`config.mk`:
```
export PLATFORM = ihp-sg13g2
export DESIGN_NAME = trip_filter
export DESIGN_NICKNAME = d
export VERILOG_FILES = /design/src/rtl/trip_filter_pkg.sv /design/src/rtl/trip_filter_range_cmp.sv /design/src/rtl/trip_filter.sv
export SDC_FILE = /design/constraint.sdc
export NUM_CORES = 1
export LEC_CHECK = 0
export BUFFER_PORTS_ARGS = -buffer_cell sg13g2_buf_2
export CAP_MARGIN = 20
export CELL_PAD_IN_SITES_DETAIL_PLACEMENT = 0
export CELL_PAD_IN_SITES_GLOBAL_PLACEMENT = 1
export CORE_ASPECT_RATIO = 0.9
export CORE_MARGIN = 25
export CORE_UTILIZATION = 34
export DETAILED_ROUTE_END_ITERATION = 12
export PLACE_DENSITY = 0.78
export SLEW_MARGIN = 0
export SYNTH_ARGS = -nofsm -noshare
export SYNTH_HDL_FRONTEND = slang
export SYNTH_HIERARCHICAL = 1
export SYNTH_SLANG_ARGS = --single-unit
```
`constraint.sdc`:
```
create_clock -name clk -period 1.5 [get_ports clk]
set_input_delay 0.3 -clock clk [delete_from_list [all_inputs] [get_ports clk]]
set_output_delay 0.3 -clock clk [all_outputs]
set_load 0.02 [all_outputs]
```
`src/rtl/trip_filter_pkg.sv`:
```
// ============================================================================
// Module      : trip_filter_pkg
// Description : Shared types and constants for the trip_filter block:
//               FSM state encoding, event counter width and parameter
//               defaults, plus a saturating counter increment helper.
// Revision    : 1.0 - initial release
// ============================================================================
`default_nettype none

package trip_filter_pkg;

    // Event counter width and its saturation ceiling
    localparam int CNT_W = 8;
    localparam logic [CNT_W-1:0] CNT_MAX = '1;

    // Parameter defaults shared by the top and its integrators
    localparam int TRIP_CNT_DEF  = 4;
    localparam int CLEAR_CNT_DEF = 8;
    localparam int TIMEOUT_DEF   = 1000;

    typedef enum logic [1:0] {
        NORMAL     = 2'd0,
        PEND_TRIP  = 2'd1,
        TRIPPED    = 2'd2,
        PEND_CLEAR = 2'd3
    } tf_state_t;

    // Increment that sticks at CNT_MAX instead of wrapping to zero
    function automatic logic [CNT_W-1:0] cnt_inc_sat(input logic [CNT_W-1:0] c);
        return (c == CNT_MAX) ? c : c + 1'b1;
    endfunction

endpackage

`default_nettype wire

```
`src/rtl/trip_filter_range_cmp.sv`:
```
// ============================================================================
// Module      : range_cmp
// Description : Combinational window comparator. A sample is in range when
//               thr_lo <= sample <= thr_hi (unsigned, both ends inclusive).
//               An inverted window (thr_lo > thr_hi) is a configuration
//               error and rejects every sample.
// Ports       : sample, thr_lo, thr_hi  - unsigned DATA_W inputs
//               in_range                - sample lies inside the window
//               cfg_err_next            - window is inverted (unregistered)
// Revision    : 1.0 - initial release
// ============================================================================
`default_nettype none

module range_cmp
    import trip_filter_pkg::*;
#(
    parameter int DATA_W = 12
) (
    input  logic [DATA_W-1:0] sample,
    input  logic [DATA_W-1:0] thr_lo,
    input  logic [DATA_W-1:0] thr_hi,
    output logic              in_range,
    output logic              cfg_err_next
);

    assign cfg_err_next = (thr_lo > thr_hi);
    assign in_range     = !cfg_err_next && (sample >= thr_lo) && (sample <= thr_hi);

endmodule

`default_nettype wire

```
`src/rtl/trip_filter.sv`:
```
// ============================================================================
// Module      : trip_filter
// Description : Debounced over/under-range trip detector. TRIP_CNT
//               consecutive out-of-range valid samples declare a fault
//               (ok=0); CLEAR_CNT consecutive in-range valid samples restore
//               health (ok=1). ok drives the active-low error input of the
//               downstream hold-error latch.
// Config      : `define TRIP_FILTER_TIMEOUT_EN adds a sample watchdog: after
//               TIMEOUT clk cycles without a valid sample the block raises
//               stale and forces TRIPPED. Without it stale is tied to 0.
// Ports       : clk, reset        - clock, synchronous active-high reset
//               sample_valid      - sample qualifier
//               sample            - unsigned raw sensor value
//               thr_hi, thr_lo    - inclusive unsigned window limits
//               ok                - 1 healthy / 0 fault (registered)
//               pending           - trip or clear count in progress (reg.)
//               cfg_err           - thr_lo > thr_hi (registered)
//               stale             - sample watchdog expired (registered)
// Revision    : 1.0 - initial release
// ============================================================================
`default_nettype none

module trip_filter
    import trip_filter_pkg::*;
#(
    parameter int DATA_W    = 12,
    parameter int TRIP_CNT  = TRIP_CNT_DEF,
    parameter int CLEAR_CNT = CLEAR_CNT_DEF,
    parameter int TIMEOUT   = TIMEOUT_DEF
) (
    input  logic              clk,
    input  logic              reset,
    input  logic              sample_valid,
    input  logic [DATA_W-1:0] sample,
    input  logic [DATA_W-1:0] thr_hi,
    input  logic [DATA_W-1:0] thr_lo,
    output logic              ok,
    output logic              pending,
    output logic              cfg_err,
    output logic              stale
);

    // Reject illegal configurations at elaboration time
    generate
        if (TRIP_CNT < 1 || TRIP_CNT > 255 || CLEAR_CNT < 1 || CLEAR_CNT > 255
            || TIMEOUT < 1) begin : g_bad_param
            $error("trip_filter: TRIP_CNT/CLEAR_CNT must be 1..255, TIMEOUT >= 1");
        end
    endgenerate

    localparam logic [CNT_W-1:0] TRIP_LIM  = CNT_W'(TRIP_CNT);
    localparam logic [CNT_W-1:0] CLEAR_LIM = CNT_W'(CLEAR_CNT);

    logic             in_range;
    logic             cfg_err_next;
    tf_state_t        state_q, state_d;
    logic [CNT_W-1:0] cnt_q, cnt_d;
    logic [CNT_W-1:0] cnt_inc;
    logic             ok_q, pending_q, cfg_err_q;

    range_cmp #(.DATA_W(DATA_W)) u_range_cmp (
        .sample       (sample),
        .thr_lo       (thr_lo),
        .thr_hi       (thr_hi),
        .in_range     (in_range),
        .cfg_err_next (cfg_err_next)
    );

    assign cnt_inc = cnt_inc_sat(cnt_q);

`ifdef TRIP_FILTER_TIMEOUT_EN
    localparam int TMR_W = $clog2(TIMEOUT + 1);
    localparam logic [TMR_W-1:0] TMR_LAST = TMR_W'(TIMEOUT - 1);
    localparam logic [TMR_W-1:0] TMR_TOP  = TMR_W'(TIMEOUT);

    logic [TMR_W-1:0] tmr_q, tmr_d;
    logic             stale_q, stale_d;
`endif

    always_comb begin
        state_d = state_q;
        cnt_d   = cnt_q;
        if (sample_valid) begin
            case (state_q)
                NORMAL: begin
                    if (!in_range) begin
                        cnt_d   = 8'd1;
                        state_d = (TRIP_CNT == 1) ? TRIPPED : PEND_TRIP;
                    end
                end
                PEND_TRIP: begin
                    if (!in_range) begin
                        cnt_d = cnt_inc;
                        if (cnt_inc >= TRIP_LIM) begin
                            state_d = TRIPPED;
                            cnt_d   = '0;
                        end
                    end else begin
                        // Any good sample aborts the trip; no accumulation
                        state_d = NORMAL;
                        cnt_d   = '0;
                    end
                end
                TRIPPED: begin
                    if (in_range) begin
                        cnt_d   = 8'd1;
                        state_d = (CLEAR_CNT == 1) ? NORMAL : PEND_CLEAR;
                    end
                end
                PEND_CLEAR: begin
                    if (in_range) begin
                        cnt_d = cnt_inc;
                        if (cnt_inc >= CLEAR_LIM) begin
                            state_d = NORMAL;
                            cnt_d   = '0;
                        end
                    end else begin
                        state_d = TRIPPED;
                        cnt_d   = '0;
                    end
                end
                default: begin
                    state_d = NORMAL;
                    cnt_d   = '0;
                end
            endcase
        end

`ifdef TRIP_FILTER_TIMEOUT_EN
        // Watchdog: a valid sample always wins over expiry in the same cycle.
        // Once expired the timer parks at TIMEOUT and keeps TRIPPED forced.
        tmr_d   = tmr_q;
        stale_d = stale_q;
        if (sample_valid) begin
            tmr_d   = '0;
            stale_d = 1'b0;
        end else if (tmr_q >= TMR_LAST) begin
            tmr_d   = TMR_TOP;
            stale_d = 1'b1;
            state_d = TRIPPED;
            cnt_d   = '0;
        end else begin
            tmr_d = tmr_q + 1'b1;
        end
`endif
    end

    // Outputs are decoded from the next state so they settle with the state
    always_ff @(posedge clk) begin
        if (reset) begin
            state_q   <= NORMAL;
            cnt_q     <= '0;
            ok_q      <= 1'b1;
            pending_q <= 1'b0;
            cfg_err_q <= 1'b0;
`ifdef TRIP_FILTER_TIMEOUT_EN
            tmr_q     <= '0;
            stale_q   <= 1'b0;
`endif
        end else begin
            state_q   <= state_d;
            cnt_q     <= cnt_d;
            ok_q      <= !((state_d == TRIPPED) || (state_d == PEND_CLEAR));
            pending_q <= (state_d == PEND_TRIP) || (state_d == PEND_CLEAR);
            cfg_err_q <= cfg_err_next;
`ifdef TRIP_FILTER_TIMEOUT_EN
            tmr_q     <= tmr_d;
            stale_q   <= stale_d;
`endif
        end
    end

    assign ok      = ok_q;
    assign pending = pending_q;
    assign cfg_err = cfg_err_q;
`ifdef TRIP_FILTER_TIMEOUT_EN
    assign stale   = stale_q;
`else
    assign stale   = 1'b0;
`endif

endmodule

`default_nettype wire

```
Word level (Yosys, flattened, before mapping)

Index checks and enable logic that the tools add are counted.

Register bits after elaboration: 13
Bits in latches: 0
Bits in writable memories: 0
Memory bits (read-only): 0
Input bits: 39
Output and inout bits: 4
Word-level logic and storage cells: 44
Memories: 0

Add/subtract/negate cells: 1
Multipliers: 0
Div/mod/pow operators: 0
Order comparisons: 5
Equal/unequal tests: 9
Shift operators: 0
Mux-type cells: 16
Bitwise operators: 0
Reduce and logical (&&, ||, !) cells: 8

Operator list:

| kind                | number |
|---|---|
| $mux 8              | 7 |
| $pmux 8 s4          | 1 |
| $mux 2              | 7 |
| $ge 12x12->1        | 1 |
| $gt 12x12->1        | 1 |
| $le 12x12->1        | 1 |
| $add 8x1->8 const B | 1 |
| $eq 2x2->1 const B  | 4 |
| $eq 8x8->1 const B  | 1 |
| $ge 8x3->1 const B  | 1 |
| $ge 8x4->1 const B  | 1 |
| $pmux 2 s4          | 1 |
| $eq 2x1->1 const B  | 2 |
| $ne 2x2->1 const B  | 2 |
| $reduce_and 3->1    | 1 |
| $logic_and 1x1->1   | 2 |
| $logic_not 1->1     | 2 |
| $logic_not 2->1     | 1 |
| $logic_or 1x1->1    | 2 |

Depth between registers and ports, before layout

Gate-level depths: netlist (run 1).

Depth after elaboration: 10
Mapped depth: 11
Mapped depth without buffers: 11

Hierarchy

Netlist (run 1), hierarchy kept.

Modules (own cells, without submodules):

| module      | times used | cells each | area each (um^2) | seq. area each (um^2) |
|---|---|---|---|---|
| range_cmp   | 1          | 140        | 1,358.9          | 0.0 |
| trip_filter | 1          | 49         | 731.2            | 342.9 |

Worst setup path before layout (run 1)

No wires, ideal clock.

Kind: input to register
Start: input thr_lo[11]
End: register cnt_q[1]
Library setup time: 0.121 ns
Data arrival time: 1.385 ns
Data required time: 1.379 ns
Setup slack: -0.007 ns
Stages on the path: 11
Path buffers: 0
Cells stage by stage: xnor2_1 nand4_1 nor4_2 nand2_1 nand2_1 o21ai_1 and4_1 or2_1 o21ai_1 nand4_1 nand3_1

Word-level cells in the longest chain between the ends: 6
Elaborated cells on any way between the ends: 11
Those cells by class: order compare (2); eq/ne (2); mux (3); reduce/logical (4)

RTL lines:

| item                                                  | line                        | RTL |
|---|---|---|
| start: declaration                                    | trip_filter.sv:36           | `input logic [DATA_W-1:0] thr_lo,` |
| $gt 12x12->1                                          | trip_filter_range_cmp.sv:26 | `assign cfg_err_next = (thr_lo > thr_hi);` |
| $logic_not 1->1                                       | trip_filter_range_cmp.sv:27 | `assign in_range = !cfg_err_next && (sample >= thr_lo) && (sample <= thr_hi);` |
| $logic_and 1x1->1 (*) (2 in series)                   | trip_filter_range_cmp.sv:27 |  |
| net in_range                                          | trip_filter.sv:54           | `logic in_range;` |
| $mux 8 (tied with other cells)                        | trip_filter.sv:111          | `if (in_range) begin` |
| $pmux 8 s4 / $reduce_and 3->1 (equally long branches) | n/a                         |  |
| end signal: assignment                                | trip_filter.sv:162          | `cnt_q <= cnt_d;` |
| end: declaration                                      | trip_filter.sv:57           | `logic [CNT_W-1:0] cnt_q, cnt_d;` |

The timed path passes the listed nets; every way through them passes the cells marked *.
A chain may end at the register's enable or synchronous reset.

Worst setup path in the final report (run 1)

Start: input thr_lo[8]
End: register cnt_q[1]

The elaborated chain is that of the path after synthesis.

==> flow_summary.json, run 1 <==
{
  "relSlewSlack_pct": 92.8,
  "yosysWarningCount": 4,
  "cp-start-kind": "primary input",
  "netlist_instances": 189,
  "gp_congestion": 0.521,
  "violations": "negative setup slack",
  "crit_path_end_kind": "register",
  "setup_tns_ns": -0.338,
  "ir_drop_uv": 1480,
  "synth_cell_types": 25,
  "hold_path_class": "primary input to register",
  "worstPathRequired_ns": 1.55,
  "yosysTopAreaCellShare_pct": 16.4,
  "wl_metal2_um": 2660,
  "root_buffer": "buf_4",
  "critPathArrivalTime_ns": 1.64,
  "setup_ws_ns": -0.0922,
  "seq_area_frac_synth_pct": 16.4,
  "grt_antenna_before_repair": 0,
  "fanout_violations": 0,
  "grt.overflow.total": 0,
  "synth_area_leaders": "dfrbpq_1 16%, xnor2_1 13%, nand2b_1 9.1%, o21ai_1 9.1%, nor2b_1 6.5%",
  "core_area_um2": 5890,
  "slew_violations": 0,
  "clock_path_buffers": 2,
  "drt-pass1-iter-count": 4,
  "crit_fanout": 5,
  "cts.clk_slew.worst_paths_ns": 0.04,
  "mostFrequentLayoutCell": "buf_1",
  "powerDensity_nw_per_um2": 204,
  "grt_start_max_net_pins": 9,
  "initial_utilization_pct": 35.5,
  "diodes": 0,
  "layout_common_cells": "54 x buf_1, 33 x buf_2, 21 x o21ai_1, 21 x nand2b_1, 20 x inv_1",
  "placed_cell_area_um2": 2890,
  "grt_pass1_wl_um": 9170,
  "setup_viol": 5,
  "cts.sinks": 7,
  "dieHeight_um": 124,
  "layout-drive-gt1-share_pct": 18.1,
  "worstMarginPinSlew_ns": 0.180,
  "design_area_um2": 3290,
  "final_util_pct": 55.7,
  "top_layer": "Metal4",
  "ctsHoldBuffers": 0,
  "post-route-period-util_pct": 106,
  "period_needed_ns": 1.59,
  "max_cap_violations": 0,
  "portBuffers": 41,
  "die-area_um2": 16500,
  "cts_buffers": 3,
  "vias": 1530,
  "htreeDepth": 1,
  "ant_nets": 0,
  "avgRoutedWirePerCell_um": 18.4,
  "total_power_uw": 669,
  "wl_metal4_um": 46,
  "ys_seq_elements": 7,
  "synth_top_area_cell": "dfrbpq_1",
  "drt_iter0_drc": 61,
  "dpl.hpwl_um": 4720,
  "die_w_um": 133,
  "drc": 0,
  "p_leak_nw": 182,
  "dr_wl_metal3_um": 2800,
  "worst-setup-path-type": "primary input to register",
  "grtUsageTotal_pct": 4.72,
  "hold_violations": 0,
  "tap_cells": 0,
  "wirelength_um": 5510,
  "ios": 43,
  "syn_area_per_cell_um2": 11.1,
  "syn2layout_area_growth_pct": 57.2,
  "cts_tree": "built",
  "fin_skew_ns": 0.00484,
  "syn_area_um2": 2090,
  "clk_latency_ns": 0.16,
  "status": "finished with violations",
  "nNetsFinal": 339,
  "rsz0062_at_grt": "yes",
  "num_rows": 19,
  "grt_pass1_vias": 1677,
  "fin_cells": 299,
  "clock.fmax_ghz": 0.628,
  "placedCellCount": 287,
  "viasPerCell": 5.12
}
cells by family after synthesis:
| logic type | count (synthesis) | share of synthesized area (%) |
|---|---|---|
| xor gates and xnor gates | 20 | 13.9 |
| DFF | 7 | 16.4 |
| buffers and inverters | 20 | 5.30 |
| AOI/OAI and AO/OA | 43 | 20.8 |
| and+or+nand+nor | 97 | 42.9 |
| other | 2 | 0.694 |
where the power goes:
part,total [mW],switching (mW),internal [mW]
clock network,0.122,0.0469,0.0750
logic,0.282,0.121,0.162
registers,0.265,0.00610,0.259
total,0.669,0.174,0.496
repair_timing:
item	CTS	global route
gates resized for setup	21	2
pin swaps	18	12
setup endpoints to repair	4	5
setup buffers	6	2
per-layer routing:
layer	global-route usage, %	up-vias
Metal4	0	0
Metal5	0	-
Metal2	10.4	647
Metal3	8.67	12
Metal1	-	871
sequential cells by signal, summed over array words and instances, names as in the netlist:
name,count
cnt_q,3
cfg_err,1
ok,1
pending,1
state_q,1
final cells by class:
type / instances / area [um^2]
timing repair buffer: 101 / 1100
clock buffer: 3 / 43.5
sequential: 7 / 343
clock inverter: 1 / 5.44
tie: 8 / 58.1
fill: 362 / 2610
multi-input combinational: 160 / 1630
inverter: 19 / 103
synth_stat cells:
master and instances:
o21ai_1 21, a221oi_1 6, tielo 1, a21o_1 2
dfrbpq_1 7, or2_1 1, a22oi_1 3, or3_1 1
nand2_1 13, nand2b_1 21, nor3_1 8, nand4_1 9
and4_1 4, and2_1 3, nand3_1 4, a21oi_1 11
nor2_1 14, xor2_1 2, buf_1 1, tiehi 1
nor4_2 1, inv_1 19, xnor2_1 18, nor2b_1 15
nand3b_1 3
metrics by stage:
step           hold slack, ns  setup WS, ns
2_1_floorplan           0.311      -0.00405
3_3_place_gp            0.351        -0.289
3_5_place_dp            0.356        -0.279
4_1_cts                 0.309       -0.0504
5_1_grt                 0.312        -0.191
6_report                0.305       -0.0922
critical path: stages:
cell and delay [ns]:
buf_16 0.06, nor2b_1 0.07, a221oi_1 0.18, nor3_1 0.07, o21ai_1 0.11, nand2_1 0.07
o21ai_1 0.12, and4_2 0.22, buf_1 0.08, nand2_1 0.09, o21ai_1 0.08, nand4_1 0.12
nand3_1 0.06
final timing paths:
check | slack (ns) | endpoint | startpoint | cells after the start
max | -0.09 | cnt_q[1] | thr_lo[8] | 13
min | 0.30 | cnt_q[0] | reset | 2
max reg2reg | 0.67 | pending | pending | 5
min reg2reg | 0.36 | cnt_q[0] | cnt_q[0] | 2
(Power assumes the default switching activity.)
==> run 2, diff against run 1 <==
--- a/config.mk
+++ b/config.mk
@@ -7,13 +7,13 @@
 export LEC_CHECK = 0
 export BUFFER_PORTS_ARGS = -buffer_cell sg13g2_buf_2
 export CAP_MARGIN = 20
-export CELL_PAD_IN_SITES_DETAIL_PLACEMENT = 0
-export CELL_PAD_IN_SITES_GLOBAL_PLACEMENT = 1
+export CELL_PAD_IN_SITES_DETAIL_PLACEMENT = 1
+export CELL_PAD_IN_SITES_GLOBAL_PLACEMENT = 2
 export CORE_ASPECT_RATIO = 0.9
 export CORE_MARGIN = 25
-export CORE_UTILIZATION = 34
+export CORE_UTILIZATION = 26
 export DETAILED_ROUTE_END_ITERATION = 12
-export PLACE_DENSITY = 0.78
+export PLACE_DENSITY = 0.76
 export SLEW_MARGIN = 0
 export SYNTH_ARGS = -nofsm -noshare
 export SYNTH_HDL_FRONTEND = slang
==> run 2 against run 1 <==
Compared with the run above:
- wire length is 12% higher
- setup slack worse by 0.0012 ns
- clock-buffer cell count did not move
- fmax is essentially flat
- non-clock buffer count rose by 1
- critical endpoint is now cnt_q[2]
- cell count up 0.33%
- the run still ends with negative setup slack unresolved
- final area down 1.9%
- critical path depth unchanged
- register-to-register slack lost 0.09 ns
- clock power about the same
- first-iteration DRC count decreased by 49%
- global-route usage is 0.14 points lower
- largest power group unchanged
==> flow_summary.json, run 2 (synthesis gave the netlist of run 1 again) <==
{
  "mostFrequentLayoutCell": "buf_1",
  "place_ws_ns": -0.316,
  "period_needed_ns": 1.59,
  "drt_iter0_drc": 31,
  "layout-drive-gt1-share_pct": 19.0,
  "die_w_um": 145,
  "cts.clk_slew.worst_paths_ns": 0.04,
  "htreeDepth": 1,
  "cpPeakStageDelay_ns": 0.22,
  "slew_violations": 0,
  "fin_cells": 300,
  "worstMarginPinSlew_ns": 0.169,
  "wirelength_um": 6160,
  "critPathTopFamily": "compound AO/OA/AOI/OAI gates",
  "hold_violations": 0,
  "dieHeight_um": 135,
  "setup_ws_ns": -0.0934,
  "setup_viol": 4,
  "relSlewSlack_pct": 93.2,
  "root_buffer": "buf_4",
  "grt_antenna_before_repair": 0,
  "p_leak_nw": 267,
  "initial_utilization_pct": 26.9,
  "num_rows": 22,
  "syn2layout_area_growth_pct": 54.3,
  "cts_tree": "built",
  "dpl.hpwl_um": 5410,
  "max_cap_violations": 0,
  "core_area_um2": 7780,
  "largest_register": "cnt_q",
  "die-area_um2": 19500,
  "grtUsagemetal2_pct": 11.4,
  "avgRoutedWirePerCell_um": 20.5,
  "fanout_violations": 0,
  "layout_common_cells": "57 x buf_1, 35 x buf_2, 21 x o21ai_1, 21 x nand2b_1, 20 x inv_1",
  "clock_path_buffers": 2,
  "cp-start-kind": "primary input",
  "grt.overflow.total": 0,
  "grt_start_max_net_pins": 9,
  "ir_drop_uv": 1190,
  "use_metal4_pct": 0,
  "grt_pass1_wl_um": 10500,
  "design_area_um2": 3220,
  "grt-busiest-layer": "Metal2",
  "cp_num_buf_inv": 2,
  "ios": 43,
  "hp-start": "reset",
  "path_cells": "buf_8 > nor2b_2 > a221oi_1 > buf_1 > o21ai_1 > o21ai_1 > nand2_1 > o21ai_1 > and4_2 > xnor2_1 > o21ai_1 > o21ai_1 > a21oi_1",
  "hold_depth": 2,
  "r2r_cells": 5,
  "critPathArrivalTime_ns": 1.63,
  "nNetsFinal": 340,
  "wl_metal2_um": 3260,
  "grt_pass1_vias": 1800,
  "diodes": 0,
  "crit_top_cell": "o21ai_1",
  "vias": 1519,
  "largest_register_ffs": 3,
  "fin_skew_ns": 0.00409,
  "hold_path_class": "primary input to register",
  "clock.fmax_ghz": 0.628,
  "crit_fanout": 5,
  "placed_cell_area_um2": 2910,
  "tap_cells": 0,
  "grtUsageTotal_pct": 4.58,
  "clk_latency_ns": 0.17,
  "powerDensity_nw_per_um2": 206,
  "cts.sinks": 7,
  "rrSetupSlack_ns": 0.58,
  "placedCellCount": 291,
  "viasPerCell": 5.06,
  "cts_buffers": 3,
  "r2r_end": "cnt_q[2]",
  "crit_path_end_kind": "register",
  "ant_nets": 0,
  "worst-setup-path-type": "primary input to register",
  "slowest_stage": "and4_2",
  "violations": "negative setup slack",
  "whs_endpoint": "cnt_q[0]",
  "ctsHoldBuffers": 0,
  "drc": 0,
  "status": "finished with violations",
  "dr_wl_metal3_um": 2880,
  "metal3_usage_pct": 7.50,
  "holdWs_ns": 0.298,
  "rsz0062_at_grt": "yes",
  "post-route-period-util_pct": 106,
  "r2r-start": "pending",
  "worstPathRequired_ns": 1.54,
  "wl_metal4_um": 26,
  "gp_congestion": 0.506,
  "drt-pass1-iter-count": 4,
  "portBuffers": 41
}
[run 2: final cells by class]
type	count	area (um^2)
clock buffers	3	43.5
repair buffers	102	1010
inverters	19	103
tie cells	8	58.1
fillers	634	4560
multi-input cells	160	1660
flip-flops and latches	7	343
clock inverters	1	5.44
[run 2: worst max-delay path by stage]
stage | endpoint | cells past startpoint | slack, ns | startpoint
final | cnt_q[2] | 13 | -0.09 | thr_lo[8]
after floorplan | cnt_q[2] | 11 | -0.004 | thr_lo[8]
after global routing | cnt_q[2] | 13 | -0.22 | thr_lo[9]
after CTS | cnt_q[2] | 13 | -0.04 | sample[0]
after detailed placement | cnt_q[1] | 12 | -0.32 | thr_hi[8]
after global placement | cnt_q[1] | 12 | -0.29 | sample[8]
[run 2: metal layers]
layer,vias up,part of all wire (%)
Metal1,872,-
Metal2,641,53
Metal3,6,47
Metal4,0,0.42
Metal5,-,0
[run 2: worst register-to-register path: stages (launching register included)]
cell	delay, ns
dfrbpq_1	0.23
buf_1	0.16
nand4_1	0.17
nor2b_1	0.09
o21ai_1	0.07
a21oi_1	0.08
[run 2: repair_timing]
item / 4_1_cts / 5_1_grt
endpoints found under the hold margin: 0 / 0
resized for setup: 17 / 3
endpoints found under the setup margin: 4 / 7
pin swaps: 19 / 8
setup buffers: 7 / 2
[run 2: stage by stage]
step	power, mW	utilization [%]	TNS (ns)
final	0.666	41.4	-0.223
after global routing	0.715	41.4	-0.779
after CTS	0.668	41.0	-0.0908
after detailed placement	0.512	37.4	-1.45
after global placement	0.507	37.4	-1.31
after floorplan	0.386	-	-0.00405
[run 2: report_power, final]
| group | total [mW] | internal (mW) | switching (mW) |
|---|---|---|---|
| Sequential | 0.266 | 0.259 | 0.00680 |
| Combinational | 0.277 | 0.150 | 0.126 |
| Clock | 0.123 | 0.0751 | 0.0479 |
==> run 3, diff against run 2 <==
--- a/config.mk
+++ b/config.mk
@@ -5,15 +5,16 @@
 export SDC_FILE = /design/constraint.sdc
 export NUM_CORES = 1
 export LEC_CHECK = 0
+export ABC_AREA = 1
 export BUFFER_PORTS_ARGS = -buffer_cell sg13g2_buf_2
 export CAP_MARGIN = 20
 export CELL_PAD_IN_SITES_DETAIL_PLACEMENT = 1
 export CELL_PAD_IN_SITES_GLOBAL_PLACEMENT = 2
 export CORE_ASPECT_RATIO = 0.9
 export CORE_MARGIN = 25
-export CORE_UTILIZATION = 26
+export CORE_UTILIZATION = 25
 export DETAILED_ROUTE_END_ITERATION = 12
-export PLACE_DENSITY = 0.76
+export PLACE_DENSITY = 0.77
 export SLEW_MARGIN = 0
 export SYNTH_ARGS = -nofsm -noshare
 export SYNTH_HDL_FRONTEND = slang
==> run 3 against run 2 <==
Compared with the run above:
- the run still ends with negative setup slack unresolved
- synthesized area up 1.6%
- worst hold slack worse by 0.00065 ns
- critical path type unchanged
- clock skew down 0.0036 ns
- via count up 4.9%
- critical path depth up 4
- die area up 3.7%
- synthesized cell count up 17%
- sequential cell count unchanged
- first-iteration DRC count up 120%
- sequential share of layout area down 0.47 points
- wire length up 0.24%
==> flow_summary.json, run 3 <==
{
  "status": "finished with violations",
  "violations": "negative setup slack",
  "drt_iter0_drc": 67,
  "syn_area_um2": 2120,
  "hold_path_class": "primary input to register",
  "cts.clk_slew.worst_paths_ns": 0.03,
  "wirelength_um": 6180,
  "htreeDepth": 1,
  "vias": 1594,
  "dpl.hpwl_um": 5310,
  "clock.fmax_ghz": 0.653,
  "crit_path_end_kind": "register",
  "clock_path_buffers": 2,
  "grt_start_max_net_pins": 6,
  "seq_area_frac_synth_pct": 16.1,
  "place_ws_ns": -0.248,
  "powerDensity_nw_per_um2": 212,
  "setup_tns_ns": -0.0559,
  "hold_violations": 0,
  "nFillCells": 652,
  "ys_seq_elements": 7,
  "placedCellCount": 329,
  "final_util_pct": 42.1,
  "rsz0062_at_grt": "yes",
  "rrSetupSlack_ns": 0.71,
  "p_leak_nw": 273,
  "largest_register": "cnt_q",
  "yosysMostFrequentCell": "nand2_1",
  "viasPerCell": 4.67,
  "cts.sinks": 7,
  "initial_utilization_pct": 26.5,
  "ys.flop_type": "dfrbpq_1",
  "synth_area_leaders": "nand2_1 18%, dfrbpq_1 16%, nor2_1 11%, o21ai_1 8.1%, inv_1 7.7%",
  "ir_drop_uv": 1480,
  "relSlewSlack_pct": 93.8,
  "wl_metal2_um": 3570,
  "critPathArrivalTime_ns": 1.57,
  "holdWs_ns": 0.297,
  "gp_congestion": 0.505,
  "grtUsageTotal_pct": 4.13,
  "grt.overflow.total": 0,
  "fanout_violations": 0,
  "nNetsFinal": 381,
  "worstMarginPinSlew_ns": 0.156,
  "grt_pass1_wl_um": 9930,
  "syn2layout_area_growth_pct": 58.8,
  "slew_violations": 0,
  "avgRoutedWirePerCell_um": 18.1,
  "cp-start-kind": "primary input",
  "setup_viol": 2,
  "period_needed_ns": 1.53,
  "mostFrequentLayoutCell": "buf_1",
  "yosysWarningCount": 4,
  "wl_metal4_um": 10,
  "clk_latency_ns": 0.16,
  "die-area_um2": 20200,
  "largest_register_ffs": 3,
  "syn_area_per_cell_um2": 9.57,
  "drt-pass1-iter-count": 4,
  "dr_wl_metal3_um": 2600,
  "yosysTopAreaCellShare_pct": 18.1,
  "worstPathRequired_ns": 1.54,
  "portBuffers": 41,
  "layout-drive-gt1-share_pct": 30.5,
  "synth_cell_types": 26,
  "num_rows": 22,
  "drc": 0,
  "ios": 43,
  "tap_cells": 0,
  "ys_top_cells_by_count": "53 x nand2_1, 32 x nor2_1, 30 x inv_1",
  "core_area_um2": 8020,
  "grt_pass1_vias": 1723,
  "max_cap_violations": 0,
  "root_buffer": "buf_4",
  "cts_tree": "built",
  "post-route-period-util_pct": 102,
  "die_w_um": 147,
  "ant_nets": 0,
  "fin_skew_ns": 0.000463,
  "cts_buffers": 3,
  "netlist_instances": 222,
  "diodes": 0,
  "layout_common_cells": "65 x buf_1, 43 x nand2_1, 34 x buf_2",
  "worst-setup-path-type": "primary input to register",
  "fin_cells": 341,
  "setup_ws_ns": -0.0314,
  "dieHeight_um": 137,
  "synth_top_area_cell": "nand2_1",
  "grt_antenna_before_repair": 0,
  "crit_fanout": 3
}
[run 3: cells by family after synthesis]
logic type,after synthesis,share of synthesized area [%]
xor+xnor,3,2.05
compound gates,36,16.2
flops,7,16.1
buf+inv,42,12.6
simple gates,132,52.3
other cells,2,0.683
[run 3: critical path, cell delays in order]
cell and delay (ns):
buf_16 0.05, buf_1 0.06, o21ai_1 0.08, buf_1 0.08, buf_1 0.06, buf_1 0.06
a22oi_1 0.09, nand3_1 0.08, nand2_1 0.06, nand3_1 0.09, a21oi_2 0.13, buf_2 0.11
nor2_2 0.03, nand3_1 0.06, buf_1 0.08, and2_1 0.09, a21oi_2 0.06
[run 3: final cells by class]
type | instances | area, um^2 | area share (%)
multi-input cells | 171 | 1590 | 47.3
repair buffers | 110 | 1050 | 31.2
flip-flops and latches | 7 | 343 | 10.2
inverters | 41 | 278 | 8.23
tie cells | 8 | 58.1 | 1.72
clock buffers | 3 | 43.5 | 1.29
clock inverters | 1 | 5.44 | 0.161
[run 3: routing by layer]
metal	vias up	share of wire, %	global-route usage (%)
Metal3	4	42	6.46
Metal4	0	0.16	0
Metal2	660	58	10.5
Metal5	-	0	0
Metal1	930	-	-
[run 3: repair_timing]
item                                   in CTS  in global routing
setup buffers                               5                  3
pin swaps                                  15                 25
endpoints found under the hold margin       0                  0
setup endpoints to repair                   6                  6
resized for setup                           8                 37
gates cloned                                0                  0
hold buffers                                0                  0
[run 3: worst paths after layout]
path,to,cells after the start,startpoint
max,pending,17,thr_hi[10]
min,cnt_q[2],2,reset
max reg2reg,cnt_q[1],6,state_q[1]
min reg2reg,cnt_q[2],2,cnt_q[2]
[run 3: report_power, final]
group | internal (mW) | switching, mW
Combinational | 0.157 | 0.163
Clock | 0.0750 | 0.0445
Sequential | 0.268 | 0.00744
[run 3: per-stage QoR]
stage / total power, mW / instance area (um^2)
floorplan: 0.423 / 2170
global placement: 0.544 / 2980
detailed placement: 0.549 / 2980
CTS: 0.687 / 3140
global route: 0.772 / 3370
finish: 0.714 / 3370
